[src/rtl/pin_sync_pkg.sv]
// -----------------------------------------------------------------------------
// pin_sync_pkg
// Shared definitions for the pad input conditioning stage (pin_sync/pin_filt).
//   - default sizing constants
//   - filt_max(): stability count a pin must reach before a change is accepted
//   - pin_state_t: registered per-pin conditioned state (level + edge pulses)
//   - filt_act_e : per-cycle decision taken by the per-pin glitch filter
// Optional feature macro used by the importing modules: PIN_SYNC_EVENT_LATCH_EN
// -----------------------------------------------------------------------------
package pin_sync_pkg;

   localparam int NUMPINS_DEF     = 32;
   localparam int SYNC_STAGES_DEF = 2;
   localparam int FILT_BITS_DEF   = 3;
   localparam int PRESCALE_W_DEF  = 8;

   // Saturation value of the stability counter: 2^bits - 1.
   function automatic int filt_max(input int bits);
      return (1 << bits) - 1;
   endfunction

   // Registered conditioned state of one pin.
   typedef struct packed {
      logic pin;    // conditioned level
      logic rise;   // 0->1 pulse, same edge as the level update
      logic fall;   // 1->0 pulse, same edge as the level update
   } pin_state_t;

   // What the filter does to one pin on the current edge.
   typedef enum logic [2:0] {
      ACT_FOLLOW,   // filter disabled: copy synced level, counter cleared
      ACT_CLEAR,    // synced agrees with pin_in: counter cleared
      ACT_HOLD,     // mismatch but no tick: counter holds
      ACT_COUNT,    // mismatch on a tick below saturation: counter increments
      ACT_ACCEPT    // mismatch on a tick at saturation: take new level
   } filt_act_e;

endpackage : pin_sync_pkg

[src/rtl/pin_filt.sv]
// -----------------------------------------------------------------------------
// pin_filt
// One pad input: SYNC_STAGES-deep synchroniser, optional glitch filter with a
// stability counter advanced by the shared tick, registered level and one-cycle
// rise/fall pulses. Optional sticky event bits under PIN_SYNC_EVENT_LATCH_EN.
//
// Ports
//   clk_cog     in   clock
//   res         in   synchronous active-high reset
//   raw_i       in   asynchronous pad level
//   ena_i       in   filter enable (synchronous)
//   tick_i      in   filter tick from the shared prescaler
//   pin_o       out  conditioned level (registered)
//   rise_o      out  one-cycle pulse on 0->1 of pin_o
//   fall_o      out  one-cycle pulse on 1->0 of pin_o
//   evt_clr_i   in   clear for sticky event bits      (PIN_SYNC_EVENT_LATCH_EN)
//   evt_rise_o  out  sticky rise event                (PIN_SYNC_EVENT_LATCH_EN)
//   evt_fall_o  out  sticky fall event                (PIN_SYNC_EVENT_LATCH_EN)
// -----------------------------------------------------------------------------
module pin_filt
   import pin_sync_pkg::*;
#(
   parameter int SYNC_STAGES = SYNC_STAGES_DEF,
   parameter int FILT_BITS   = FILT_BITS_DEF
) (
   input  logic clk_cog,
   input  logic res,
   input  logic raw_i,
   input  logic ena_i,
   input  logic tick_i,
   output logic pin_o,
   output logic rise_o,
   output logic fall_o
`ifdef PIN_SYNC_EVENT_LATCH_EN
   ,
   input  logic evt_clr_i,
   output logic evt_rise_o,
   output logic evt_fall_o
`endif
);

   localparam logic [FILT_BITS-1:0] CNT_MAX = FILT_BITS'(filt_max(FILT_BITS));

   logic [SYNC_STAGES-1:0] sync_q, sync_d;
   logic [FILT_BITS-1:0]   cnt_q, cnt_d;
   pin_state_t             st_q, st_d;
   filt_act_e              act;
   logic                   synced;
   logic                   pin_nxt;

   always_comb begin
      // NOTE: every combinational output gets a default first so no path
      // through the case below can leave a value unassigned and infer a latch.
      sync_d  = {sync_q[SYNC_STAGES-2:0], raw_i};  // pure shift, no logic between stages
      synced  = sync_q[SYNC_STAGES-1];
      cnt_d   = cnt_q;
      pin_nxt = st_q.pin;

      if (!ena_i)                 act = ACT_FOLLOW;
      else if (synced == st_q.pin) act = ACT_CLEAR;
      else if (!tick_i)           act = ACT_HOLD;
      else if (cnt_q == CNT_MAX)  act = ACT_ACCEPT;
      else                        act = ACT_COUNT;

      case (act)
         ACT_FOLLOW: begin
            pin_nxt = synced;
            cnt_d   = '0;
         end
         ACT_CLEAR:  cnt_d = '0;
         ACT_HOLD:   cnt_d = cnt_q;
         ACT_COUNT:  cnt_d = cnt_q + 1'b1;
         ACT_ACCEPT: begin
            pin_nxt = synced;
            cnt_d   = '0;
         end
         default:    cnt_d = '0;
      endcase

      st_d.pin  = pin_nxt;
      st_d.rise = pin_nxt & ~st_q.pin;
      st_d.fall = ~pin_nxt & st_q.pin;
   end

   // NOTE: sequential state uses non-blocking assignments so all flops sample
   // the pre-edge values, which keeps the synchroniser a true shift chain.
   always_ff @(posedge clk_cog) begin
      // NOTE: synchroniser flops are reset too, so after release a pin held
      // high is seen as a genuine 0->1 transition and produces a rise pulse.
      if (res) begin
         sync_q <= '0;
         cnt_q  <= '0;
         st_q   <= '0;
      end else begin
         sync_q <= sync_d;
         cnt_q  <= cnt_d;
         st_q   <= st_d;
      end
   end

   assign pin_o  = st_q.pin;
   assign rise_o = st_q.rise;
   assign fall_o = st_q.fall;

`ifdef PIN_SYNC_EVENT_LATCH_EN
   logic evt_rise_q, evt_rise_d;
   logic evt_fall_q, evt_fall_d;

   // Set comes from the registered pulse and wins over a coincident clear.
   always_comb begin
      evt_rise_d = st_q.rise | (evt_rise_q & ~evt_clr_i);
      evt_fall_d = st_q.fall | (evt_fall_q & ~evt_clr_i);
   end

   always_ff @(posedge clk_cog) begin
      if (res) begin
         evt_rise_q <= 1'b0;
         evt_fall_q <= 1'b0;
      end else begin
         evt_rise_q <= evt_rise_d;
         evt_fall_q <= evt_fall_d;
      end
   end

   assign evt_rise_o = evt_rise_q;
   assign evt_fall_o = evt_fall_q;
`endif

endmodule : pin_filt

[src/rtl/pin_sync.sv]
// -----------------------------------------------------------------------------
// pin_sync
// Input conditioning stage feeding the core's pin_in bus. Synchronises NUMPINS
// asynchronous pads into clk_cog, optionally glitch-filters each pin, and emits
// one-cycle rise/fall pulses. A single prescaler provides the filter tick
// shared by all pins. All outputs are registered.
//
// Ports
//   clk_cog   in   cog clock (only clock)
//   res       in   synchronous active-high reset
//   pin_raw   in   [NUMPINS]    asynchronous pad inputs
//   filt_ena  in   [NUMPINS]    per-pin filter enable
//   prescale  in   [PRESCALE_W] tick every prescale+1 cycles
//   pin_in    out  [NUMPINS]    conditioned pin state
//   pin_rise  out  [NUMPINS]    one-cycle 0->1 pulses
//   pin_fall  out  [NUMPINS]    one-cycle 1->0 pulses
//   evt_clr   in   [NUMPINS]    sticky event clear  (PIN_SYNC_EVENT_LATCH_EN)
//   evt_rise  out  [NUMPINS]    sticky rise events  (PIN_SYNC_EVENT_LATCH_EN)
//   evt_fall  out  [NUMPINS]    sticky fall events  (PIN_SYNC_EVENT_LATCH_EN)
//
// Optional feature macro: PIN_SYNC_EVENT_LATCH_EN
// -----------------------------------------------------------------------------
module pin_sync
   import pin_sync_pkg::*;
#(
   parameter int NUMPINS     = NUMPINS_DEF,
   parameter int SYNC_STAGES = SYNC_STAGES_DEF,   // legal 2..4
   parameter int FILT_BITS   = FILT_BITS_DEF,
   parameter int PRESCALE_W  = PRESCALE_W_DEF
) (
   input  logic                  clk_cog,
   input  logic                  res,
   input  logic [NUMPINS-1:0]    pin_raw,
   input  logic [NUMPINS-1:0]    filt_ena,
   input  logic [PRESCALE_W-1:0] prescale,
   output logic [NUMPINS-1:0]    pin_in,
   output logic [NUMPINS-1:0]    pin_rise,
   output logic [NUMPINS-1:0]    pin_fall
`ifdef PIN_SYNC_EVENT_LATCH_EN
   ,
   input  logic [NUMPINS-1:0]    evt_clr,
   output logic [NUMPINS-1:0]    evt_rise,
   output logic [NUMPINS-1:0]    evt_fall
`endif
);

   // Prescaler: down-counter that ticks and reloads when it reaches zero.
   // Reset leaves it at zero, so the first cycle out of reset ticks. A new
   // prescale value is only picked up at a reload.
   logic [PRESCALE_W-1:0] presc_q, presc_d;
   logic                  tick;

   always_comb begin
      tick    = (presc_q == '0);
      presc_d = tick ? prescale : presc_q - 1'b1;
   end

   always_ff @(posedge clk_cog) begin
      if (res) presc_q <= '0;
      else     presc_q <= presc_d;
   end

   for (genvar g = 0; g < NUMPINS; g++) begin : g_pin
      pin_filt #(
         .SYNC_STAGES (SYNC_STAGES),
         .FILT_BITS   (FILT_BITS)
      ) u_pin_filt (
         .clk_cog    (clk_cog),
         .res        (res),
         .raw_i      (pin_raw[g]),
         .ena_i      (filt_ena[g]),
         .tick_i     (tick),
         .pin_o      (pin_in[g]),
         .rise_o     (pin_rise[g]),
         .fall_o     (pin_fall[g])
`ifdef PIN_SYNC_EVENT_LATCH_EN
         ,
         .evt_clr_i  (evt_clr[g]),
         .evt_rise_o (evt_rise[g]),
         .evt_fall_o (evt_fall[g])
`endif
      );
   end

endmodule : pin_sync
[config.mk]
export PLATFORM = ihp-sg13g2
export DESIGN_NAME = pin_sync
export DESIGN_NICKNAME = d
export VERILOG_FILES = /design/src/rtl/pin_sync_pkg.sv /design/src/rtl/pin_filt.sv /design/src/rtl/pin_sync.sv
export SDC_FILE = /design/constraint.sdc
export NUM_CORES = 1
export LEC_CHECK = 0
export ABC_AREA = 1
export BUFFER_PORTS_ARGS = -buffer_cell sg13g2_buf_1
export CAP_MARGIN = 40
export CORE_MARGIN = 20
export CORE_UTILIZATION = 50
export DETAILED_ROUTE_END_ITERATION = 10
export PLACE_DENSITY_LB_ADDON = 0.1
export SYNTH_ARGS = -nofsm -noshare
export SYNTH_HDL_FRONTEND = slang
export SYNTH_SLANG_ARGS = --single-unit
[constraint.sdc]
create_clock -name clk_cog -period 1.3 [get_ports clk_cog]
set_input_delay 0 -clock clk_cog [delete_from_list [all_inputs] [get_ports clk_cog]]
set_output_delay 0 -clock clk_cog [all_outputs]
set_load 0.01 [all_outputs]
### Yosys cells after proc, flatten, opt, wreduce, memory -nomap -nowiden

Cells that the tools add are included.

| storage, ports and cells | value |
|---|---|
| word-level logic and storage cells | 740 |
| output and inout bits | 96 |
| flip-flop bits (word level) | 264 |
| bits of input ports | 74 |

| operators by class | value |
|---|---|
| multiplexer cells | 193 |
| equality and inequality tests | 160 |
| bitwise gates (word level) | 128 |
| add/sub/neg operators | 33 |
| reduce and logical (&&, ||, !) cells | 65 |

Operators with widths:

| cell | number |
|---|---|
| $mux W3 | 128 |
| $eq A3 B2 Y1 const B | 64 |
| $eq A3 B3 Y1 const B | 64 |
| $pmux W3 S2 | 32 |
| $add A3 B1 Y3 const B | 32 |
| $logic_not A3 Y1 | 32 |
| $and A1 B1 Y1 | 64 |
| $not A1 Y1 | 64 |
| $reduce_or A2 Y1 | 32 |
| $eq A1 B1 Y1 | 32 |
| $mux W1 | 32 |
| $logic_not A8 Y1 | 1 |
| $mux W8 | 1 |
| $sub A8 B1 Y8 const B | 1 |

### Logic depth before layout (Yosys ltp)

Gate-level depths: netlist of run 1.

| depth | value |
|---|---|
| depth in word-level cells | 10 |
| gate-level depth with buffers | 12 |
| depth with buffers taken out | 9 |

### By module

Synthesis of run 1 repeated with hierarchy kept, for this count alone.

| second synthesis, totals | value |
|---|---|
| cell total of the unflattened synthesis | 1398 |
| area total of the unflattened synthesis | 22770.7 um^2 |

By module, submodules not included:

| module | instances | cells each | area an instance (um^2) | seq. area each (um^2) |
|---|---|---|---|---|
| pin_filt | 32 | 42 | 687.7 | 391.9 |
| pin_sync | 1 | 54 | 765.7 | 391.9 |

### Worst setup path before layout of run 1

Ideal clock, no wire load.

| timing | value |
|---|---|
| path type | register -> register |
| start point | register presc_q[1] |
| end point | register g_pin[1].u_pin_filt.st_q, in the netlist g_pin[1].u_pin_filt.pin_o |
| arrival time | 1.178 ns |
| stages on the path, launching flop included | 12 |
| period minus slack after synthesis | 1.298 ns |
| library setup time | 0.121 ns |
| required time | 1.179 ns |
| setup slack | 0.002 ns |
| buffers on the path | 3 |
| path through | dfrbpq_1 > nor2_2 > nand4_1 > buf_1 > nor3_2 > nand2_2 > buf_4 > buf_4 > o21ai_1 > nand2_1 > nand2_1 > nor2b_1 |

| between the ends | value |
|---|---|
| longest elaborated chain between the ends | 7 |
| elaborated cells between the ends (all ways) | 8 |
| classes of those cells | 1 x eq/ne; 4 x mux; 3 x reduce/logical |

RTL lines:

| what | RTL line | source |
|---|---|---|
| start, declared | pin_sync.sv:50 | `logic [PRESCALE_W-1:0] presc_q, presc_d;` |
| start signal, assigned | pin_sync.sv:60 | `else presc_q <= presc_d;` |
| $logic_not A8 Y1 * | pin_sync.sv:54 | `tick = (presc_q == '0);` |
| $mux W3 * | pin_filt.sv:61 | `else if (!tick_i) act = ACT_HOLD;` |
| $mux W3 * | pin_filt.sv:60 | `else if (synced == st_q.pin) act = ACT_CLEAR;` |
| $mux W3 * | pin_filt.sv:59 | `if (!ena_i) act = ACT_FOLLOW;` |
| $eq A3 B3 Y1 or $logic_not A3 Y1 (tied branches) | pin_filt.sv:65 | `case (act)` |
| $reduce_or A2 Y1 (no source line) * | n/a |  |
| $mux W1 * | pin_filt.sv:65 |  |
| end signal, assigned | pin_filt.sv:97 | `st_q <= st_d;` |
| end, declared | pin_filt.sv:46 | `pin_state_t st_q, st_d;` |

Every way passes the cells marked *; elsewhere a longest branch is shown, timed or not.
A chain may end at the register's enable or synchronous reset.

### Worst setup path after layout of run 1

| timing | value |
|---|---|
| start point | register presc_q[1] |
| end point | register g_pin[20].u_pin_filt.st_q, in the netlist g_pin[20].u_pin_filt.rise_o |

| between the ends | value |
|---|---|
| longest elaborated chain between the ends | 8 |
| elaborated cells between the ends (all ways) | 9 |
| classes of those cells | 1 x eq/ne; 4 x mux; 1 x bitwise; 3 x reduce/logical |

RTL lines:

| what | RTL line | source |
|---|---|---|
| $logic_not A8 Y1 * | pin_sync.sv:54 |  |
| $mux W3 * | pin_filt.sv:61 |  |
| $mux W3 * | pin_filt.sv:60 |  |
| $mux W3 * | pin_filt.sv:59 |  |
| $eq A3 B3 Y1 or $logic_not A3 Y1 (tied branches) | pin_filt.sv:65 |  |
| $reduce_or A2 Y1 (no source line) * | n/a |  |
| $mux W1 * | pin_filt.sv:65 |  |
| $and A1 B1 Y1 * | pin_filt.sv:81 | `st_d.rise = pin_nxt & ~st_q.pin;` |
| end signal, assigned | pin_filt.sv:97 |  |
| end, declared | pin_filt.sv:46 |  |

Marks and branches as above.

==> results of run 1 <==
[flip-flops by register name, indices dropped and copies added (netlist names)]
signal	cells
g_pin.u_pin_filt.sync_q	64
presc_q	8
g_pin.u_pin_filt.fall_o	32
g_pin.u_pin_filt.pin_o	32
g_pin.u_pin_filt.cnt_q	96
g_pin.u_pin_filt.rise_o	32
[what timing repair did]
action / in CTS / in global routing
gates resized for setup: 33 / 118
setup endpoints to repair: 155 / 197
setup buffers: 10 / 18
pin swaps: 23 / 54
hold buffers: 71 / 1
endpoints found under the hold margin: 145 / 2
cloned: 0 / 0
[critical path, cell delays in order, from the launching register on]
cell	delay, ns
dfrbpq_1	0.18
nor2_2	0.06
nand4_1	0.14
nor3_2	0.14
nand2_2	0.10
buf_4	0.10
buf_4	0.10
buf_1	0.08
o21ai_1	0.16
nand2_2	0.10
buf_1	0.10
nor3_2	0.07
[worst min path at each step]
| stage | depth (start not counted) | to | startpoint | slack (ns) |
|---|---|---|---|---|
| 3_5_place_dp | 2 | g_pin[20].u_pin_filt.sync_q[0] | pin_raw[20] | 0.15 |
| 3_3_place_gp | 2 | g_pin[17].u_pin_filt.sync_q[0] | pin_raw[17] | 0.15 |
| 5_1_grt | 3 | g_pin[29].u_pin_filt.rise_o | res | 0.03 |
| 4_1_cts | 5 | g_pin[24].u_pin_filt.pin_o | filt_ena[24] | 0.02 |
| 6_report | 3 | g_pin[29].u_pin_filt.rise_o | res | 0.04 |
| 2_1_floorplan | 1 | g_pin[0].u_pin_filt.sync_q[0] | pin_raw[0] | 0.09 |
[cells in the final DEF, fill, tap and decap left out, drive strengths merged]
cell | synthesis | final
a21oi | 54 | 54
buf | 140 | 376
dfrbpq | 264 | 264
dlygate4sd3 | 0 | 72
inv | 241 | 241
nand2 | 237 | 237
nand2b | 3 | 3
nand3 | 76 | 76
nand3b | 16 | 16
nand4 | 49 | 49
nor2 | 194 | 194
nor2b | 123 | 123
nor3 | 86 | 86
nor4 | 15 | 15
o21ai | 43 | 43
tiehi | 1 | 264
xnor2 | 27 | 27
xor2 | 34 | 34
[per-layer routing]
layer	track usage	share of wire	vias to the layer above
Metal1	-	-	6023
Metal5	0	0	-
Metal2	0.212	0.57	4507
Metal4	0	0.019	0
Metal3	0.126	0.41	131
[area by class of cell]
cell class,count,share of cell area
Tie cell,264,0.0608
Multi-Input combinational cell,957,0.291
Timing Repair Buffer,399,0.131
Clock buffer,49,0.0643
Inverter,241,0.0417
Sequential cell,264,0.411
[power by group through the flow]
stage / logic, µW / clock network [µW] / registers (µW)
finish: 4470 / 7400 / 11600
global route: 4910 / 7780 / 11600
CTS: 3610 / 7490 / 11600
detailed placement: 3310 / 0 / 11700
global placement: 3280 / 0 / 11700
floorplan: 1900 / 0 / 11700
[stage by stage]
stage | total power (µW) | TNS [ns] | utilization
finish | 23500 | -11.30 | 0.671
detailed placement | 15000 | -4.91 | 0.578
CTS | 22700 | -6.77 | 0.651
global placement | 15000 | -2.69 | 0.578
floorplan | 13600 | 0 | -
global route | 24300 | -34.55 | 0.671
[kinds of logic after synthesis]
| family | share of synthesized area |
|---|---|
| buf+inv | 0.0988 |
| xor+xnor | 0.0371 |
| simple gates | 0.285 |
| compound gates | 0.0369 |
| flops | 0.542 |
| other cells | 0.000304 |
==> metrics.txt, run 1 <==
Non-Filler Instances=~2200; Synth top cells by count=dfrbpq_1, inv_1, nand2_1; wire length of the first global-routing pass=between 60000 and 70000 µm; Post-DP HPWL=around 31000 µm; worst-skew pair later-pin latency=0.31 ns; largest cells by area after synthesis=dfrbpq_1, nand2_1, nor2_1, inv_1, nor2b_1; minimum clock period=1.46 ns; Worst setup endpoint=g_pin[20].u_pin_filt.rise_o; crit end category=register; Hold Crit Class=primary input to register; Int Power=18700 µW; sequential cell area fraction in the yosys report=0.542; top-count cell post-synth=dfrbpq_1; tap cells=0; Post-Syn Area=23900 µm²; antenna violations before repair=0; CTS Buffer Depth=3; endpoints failing setup=about 150; combinational cell fraction of total power=0.191; Worst VDD drop=roughly 19000 µV; switch share=0.204; RR Endpoint=g_pin[20].u_pin_filt.rise_o; fillers=2312; Die Area=approximately 67000 µm²; critical path launch point type=register; PD cells=746 nW/µm²; Post-DP Area=about 27000 µm²; Metal4 WL=just under 800 µm; top-area cell type share of the netlist area=0.542; Register Area=between 10000 and 15000 µm²; CTS tree=done; largest net degree at the start of global routing=9; FF-to-FF setup slack=-0.16 ns; Metal2 WL=24400 µm; R2R Path Start=presc_q[1]; YS warnings=1; setup repair after global routing missed its margin=yes; Site Rows=between 50 and 60; Overall Global Routing Usage=0.0823; Worst Tran Pin Value=between 0.2 and 0.3 ns; number of global-route vias before repair=~11000; fmax=about 680 MHz; clock sink count=264; failing checks=setup timing; CTS Buf Count=42; clock power share=0.315; Final ANT Viol Nets=0; Layout area overhead=32.0%; DR pass1 iterations=4; Crit Path Max Fanout=7; Die Wd=about 260 µm; Cells after DPL=2025; sequential power share=0.494; dpl ws=-0.125 ns; Reg clk slew, reported paths=0.03 ns; register bit count reported by yosys=around 260; core area=47000 µm²; Boundary Pins=170; Worst Reg2Reg Path Length in Cells=11; smallest setup slack after layout=-0.163 ns; Yosys top cell by area=dfrbpq_1; ratio of cells with drive above 1 in the final layout=0.103; number of port buffers=between 150 and 200; via count=~11000; CTS H-tree depth=3; GPL Wtd Cong=0.515; CP Launch Point=presc_q[1]; vias per cell=slightly below 5; Avg Cell Area, Syn=between 10 and 15 µm²; fin nets=2243; period utilisation layout=1.13; final instance area=about 32000 µm²; Setup Skew=between 0.01 and 0.015 ns; final hold viol count=0; library cells used by synthesis=23; Slew headroom=0.893; drt total wl=about 42000 µm; Crit path required time=roughly 1.5 ns; max-fanout violation count=0; Metal3 wire len=around 17000 µm; Leak=1.15 µW; max_cap viols=0; Syn Inst Count=around 1600; n_diodes=0; Max Slew Vio Count=0; Die Height=approximately 260 µm; Main synth FF type=dfrbpq_1; CP arrival=roughly 1.6 ns; status=finished with violations; Multi-input gate area=9180 µm²; DRT iter0 DRCs=about 430; CP Class=register to register; gr ovfl total=0; Psw=approximately 4800 µW; Hold Slack=0.0415 ns; Avg WL per Cell=just under 20 µm; Clock Root Buffer=buf_8; drc violations=0; Initial Util=0.508
Power figures use the tool's default switching activity.
==> inputs of run 2 (changes only) <==
--- a/config.mk
+++ b/config.mk
@@ -5,11 +5,12 @@
 export SDC_FILE = /design/constraint.sdc
 export NUM_CORES = 1
 export LEC_CHECK = 0
-export ABC_AREA = 1
 export BUFFER_PORTS_ARGS = -buffer_cell sg13g2_buf_1
 export CAP_MARGIN = 40
+export CELL_PAD_IN_SITES_DETAIL_PLACEMENT = 0
+export CELL_PAD_IN_SITES_GLOBAL_PLACEMENT = 1
 export CORE_MARGIN = 20
-export CORE_UTILIZATION = 50
+export CORE_UTILIZATION = 43
 export DETAILED_ROUTE_END_ITERATION = 10
 export PLACE_DENSITY_LB_ADDON = 0.1
 export SYNTH_ARGS = -nofsm -noshare
==> run 2 against run 1 <==
Net effect: the flow now finishes without violations; area after synthesis up 6.1%; clock power about the same; clock-buffer cell count unchanged; synthesized cell count down 7.5%; clock skew down 0.0068 ns; global-route usage down 0.78 points; non-clock buffer count down 3; sequential share of layout area down 0.15 points; critical path type unchanged; highest routed layer is now Metal5.
==> metrics.txt, run 2 <==
status=complete, no violations (was finished with violations); drc violations=0 (unchanged); drt total wl=45900 µm (was 42400 µm); CTS Buf Count=42 (unchanged); Leak=1.80 µW (was 1.15 µW); FF-to-FF setup slack=0.06 ns (was -0.16 ns); core area=57700 µm² (was 47000 µm²); PD cells=787 nW/µm² (was 746 nW/µm²); most flop-heavy register=g_pin.u_pin_filt.cnt_q (unchanged); ratio of cells with drive above 1 in the final layout=0.0493 (was 0.103); register bit count reported by yosys=264 (unchanged); critical path launch point type=register (unchanged); Worst Reg2Reg Path Length in Cells=6 (was 11); CP Class=register to register (unchanged); RR Endpoint=g_pin[20].u_pin_filt.cnt_q[2] (was g_pin[20].u_pin_filt.rise_o); hold-critical path depth=3 (unchanged); antenna violations before repair=0 (unchanged); Main synth FF type=dfrbpq_1 (unchanged); Metal2 WL=25800 µm (was 24400 µm); Crit path required time=1.48 ns (was 1.47 ns); most frequent cells in the layout=buf_1, dfrbpq_1, tiehi (unchanged); CP Launch Point=presc_q[6] (was presc_q[1]); GPL Wtd Cong=0.515 (about the same); Die Area=79900 µm² (was 66800 µm²); period utilisation layout=0.954 (was 1.13); CTS H-tree depth=3 (unchanged); DRT iter0 DRCs=409 (was 428); Post-Syn Area=25300 µm² (was 23900 µm²); max-fanout violation count=0 (unchanged); Psw=6140 µW (was 4800 µW); number of global-route vias before repair=11300 (was 10800); Boundary Pins=170 (unchanged); via count=11000 (was 10700); CP arrival=1.42 ns (was 1.63 ns); minimum clock period=1.24 ns (was 1.46 ns); WHS Endpoint=g_pin[17].u_pin_filt.sync_q[1] (was g_pin[29].u_pin_filt.rise_o); Slew headroom=0.900 (was 0.893); worst-skew pair later-pin latency=0.30 ns (was 0.31 ns); Setup Skew=0.00485 ns (was 0.0117 ns); top-area cell type share of the netlist area=0.511 (was 0.542); Avg WL per Cell=22.8 µm (was 19.5 µm); R2R Path Start=presc_q[6] (was presc_q[1]); Final ANT Viol Nets=0 (unchanged); Reg clk slew, reported paths=0.03 ns (about the same); Layout area overhead=24.9% (was 32.0%); Int Power=18700 µW (about the same); tap cells=0 (unchanged); Avg Cell Area, Syn=17.1 µm² (was 14.9 µm²); max_cap viols=0 (unchanged); Metal4 WL=860 µm (was 790 µm); number of port buffers=169 (unchanged); sequential power share=0.464 (was 0.494); Worst VDD drop=13700 µV (was 18500 µV); library cells used by synthesis=26 (was 23); switch share=0.247 (was 0.204); Die Wd=283 µm (was 258 µm); Hold Crit Class=primary input to register (unchanged); top-count cell post-synth=dfrbpq_1 (unchanged); CTS Buffer Depth=3 (unchanged); Metal3 wire len=19200 µm (was 17200 µm); DR pass1 iterations=5 (was 4); wire length of the first global-routing pass=73200 µm (was 66700 µm); sequential cell area fraction in the yosys report=0.511 (was 0.542); Yosys top cell by area=dfrbpq_1 (unchanged); gr ovfl total=0 (unchanged); CTS tree=done (unchanged); YS warnings=1 (unchanged); Hold Slack=0.00320 ns (was 0.0415 ns); Non-Filler Instances=2008 (was 2174); Syn Inst Count=1482 (was 1603); endpoints failing setup=0 (was 152); Overall Global Routing Usage=0.0746 (was 0.0823); clock power share=0.298 (was 0.315); fmax=806 MHz (was 684 MHz); Top Registers=g_pin.u_pin_filt.cnt_q: 96 flops, g_pin.u_pin_filt.sync_q: 64 flops (unchanged); HP Start=res (unchanged); setup repair after global routing missed its margin=yes (unchanged); largest cells by area after synthesis=dfrbpq_1, nand3b_1, nor3_1, mux2_1, nand4_1 (was dfrbpq_1, nand2_1, nor2_1, inv_1, nor2b_1); fin nets=2077 (was 2243); combinational cell fraction of total power=0.237 (was 0.191); final hold viol count=0 (unchanged); max FFs per register=96 (unchanged); crit end category=register (unchanged); Die Height=283 µm (was 258 µm); Clock Root Buffer=buf_8 (unchanged); Max Slew Vio Count=0 (unchanged); largest net degree at the start of global routing=9 (unchanged); n_diodes=0 (unchanged); Site Rows=63 (was 57); commonest non-fill, non-tap cell in the layout=buf_1 (unchanged); Cells after DPL=1889 (was 2025); Synth top cells by count=dfrbpq_1, nand3b_1, nor3_1 (was dfrbpq_1, inv_1, nand2_1); Initial Util=0.438 (was 0.508); clock sink count=264 (unchanged); Worst Tran Pin Value=0.251 ns (was 0.267 ns); Crit Path Max Fanout=7 (unchanged); Post-DP HPWL=35300 µm (was 31400 µm); vias per cell=5.50 (was 4.90)
## run 2: through the flow
| stage | cell area [µm²] | total power, µW | setup TNS [ns] | utilization | setup slack, ns |
|---|---|---|---|---|---|
| final | 31600 | 24900 | 0 | 0.548 | 0.0596 |
| after CTS | 31600 | 25100 | 0 | 0.548 | 0.0496 |
| after global placement | 28400 | 17300 | 0 | 0.493 | 0.0946 |
| after detailed placement | 28400 | 17400 | 0 | 0.493 | 0.0557 |
| after floorplan | 27200 | 15100 | 0 | - | 0.254 |
| after global routing | 31600 | 26000 | -0.0183 | 0.548 | -0.00774 |
## run 2: worst max path at each step
stage,to,slack (ns)
final,g_pin[20].u_pin_filt.cnt_q[2],0.06
after global routing,g_pin[20].u_pin_filt.cnt_q[2],-0.008
after CTS,g_pin[20].u_pin_filt.cnt_q[2],0.05
after detailed placement,g_pin[20].u_pin_filt.cnt_q[2],0.06
after global placement,g_pin[20].u_pin_filt.cnt_q[2],0.09
after floorplan,g_pin[0].u_pin_filt.cnt_q[1],0.25
## run 2: worst max-delay path: stages (launching register included)
cell,delay [ns]
dfrbpq_1,0.18
nor4_2,0.20
buf_4,0.18
buf_8,0.09
buf_1,0.14
nand4_1,0.16
mux2_1,0.16
## run 2: what timing repair did
item | 4_1_cts | 5_1_grt
resized for setup | 0 | 3
setup buffers | 0 | 0
hold endpoints to repair | 124 | 0
setup endpoints to repair | 0 | 5
hold buffers | 70 | 0
## run 2: logic make-up after synthesis
group | share of synthesized area
compound gates | 0.0646
xor+xnor | 0.0189
buf+inv | 0.0728
flops | 0.511
mux | 0.0466
other cells | 0.000287
simple gates | 0.286
## run 2: cell type report
cell class | count | area (µm²)
tie cells | 264 | 1920
fillers | 3198 | 26100
clock buffers | 49 | 2030
repair buffers | 396 | 3850
multi-input cells | 968 | 10500
flip-flops and latches | 264 | 12900
inverters | 67 | 365
## run 2: power by group through the flow
| stage | Clock (µW) | Sequential (µW) | Combinational, µW |
|---|---|---|---|
| 2_1_floorplan | 0 | 11600 | 3570 |
| 3_3_place_gp | 0 | 11600 | 5690 |
| 3_5_place_dp | 0 | 11600 | 5760 |
| 4_1_cts | 7590 | 11600 | 5910 |
| 5_1_grt | 7870 | 11600 | 6520 |
| 6_report | 7420 | 11600 | 5900 |
## run 2: layer usage
| layer | vias to the layer above | share of wire | track usage |
|---|---|---|---|
| Metal1 | 6110 | - | - |
| Metal2 | 4789 | 0.56 | 0.189 |
| Metal3 | 137 | 0.42 | 0.115 |
| Metal4 | 2 | 0.019 | 0.00161 |
| Metal5 | - | 0.000065 | 0 |
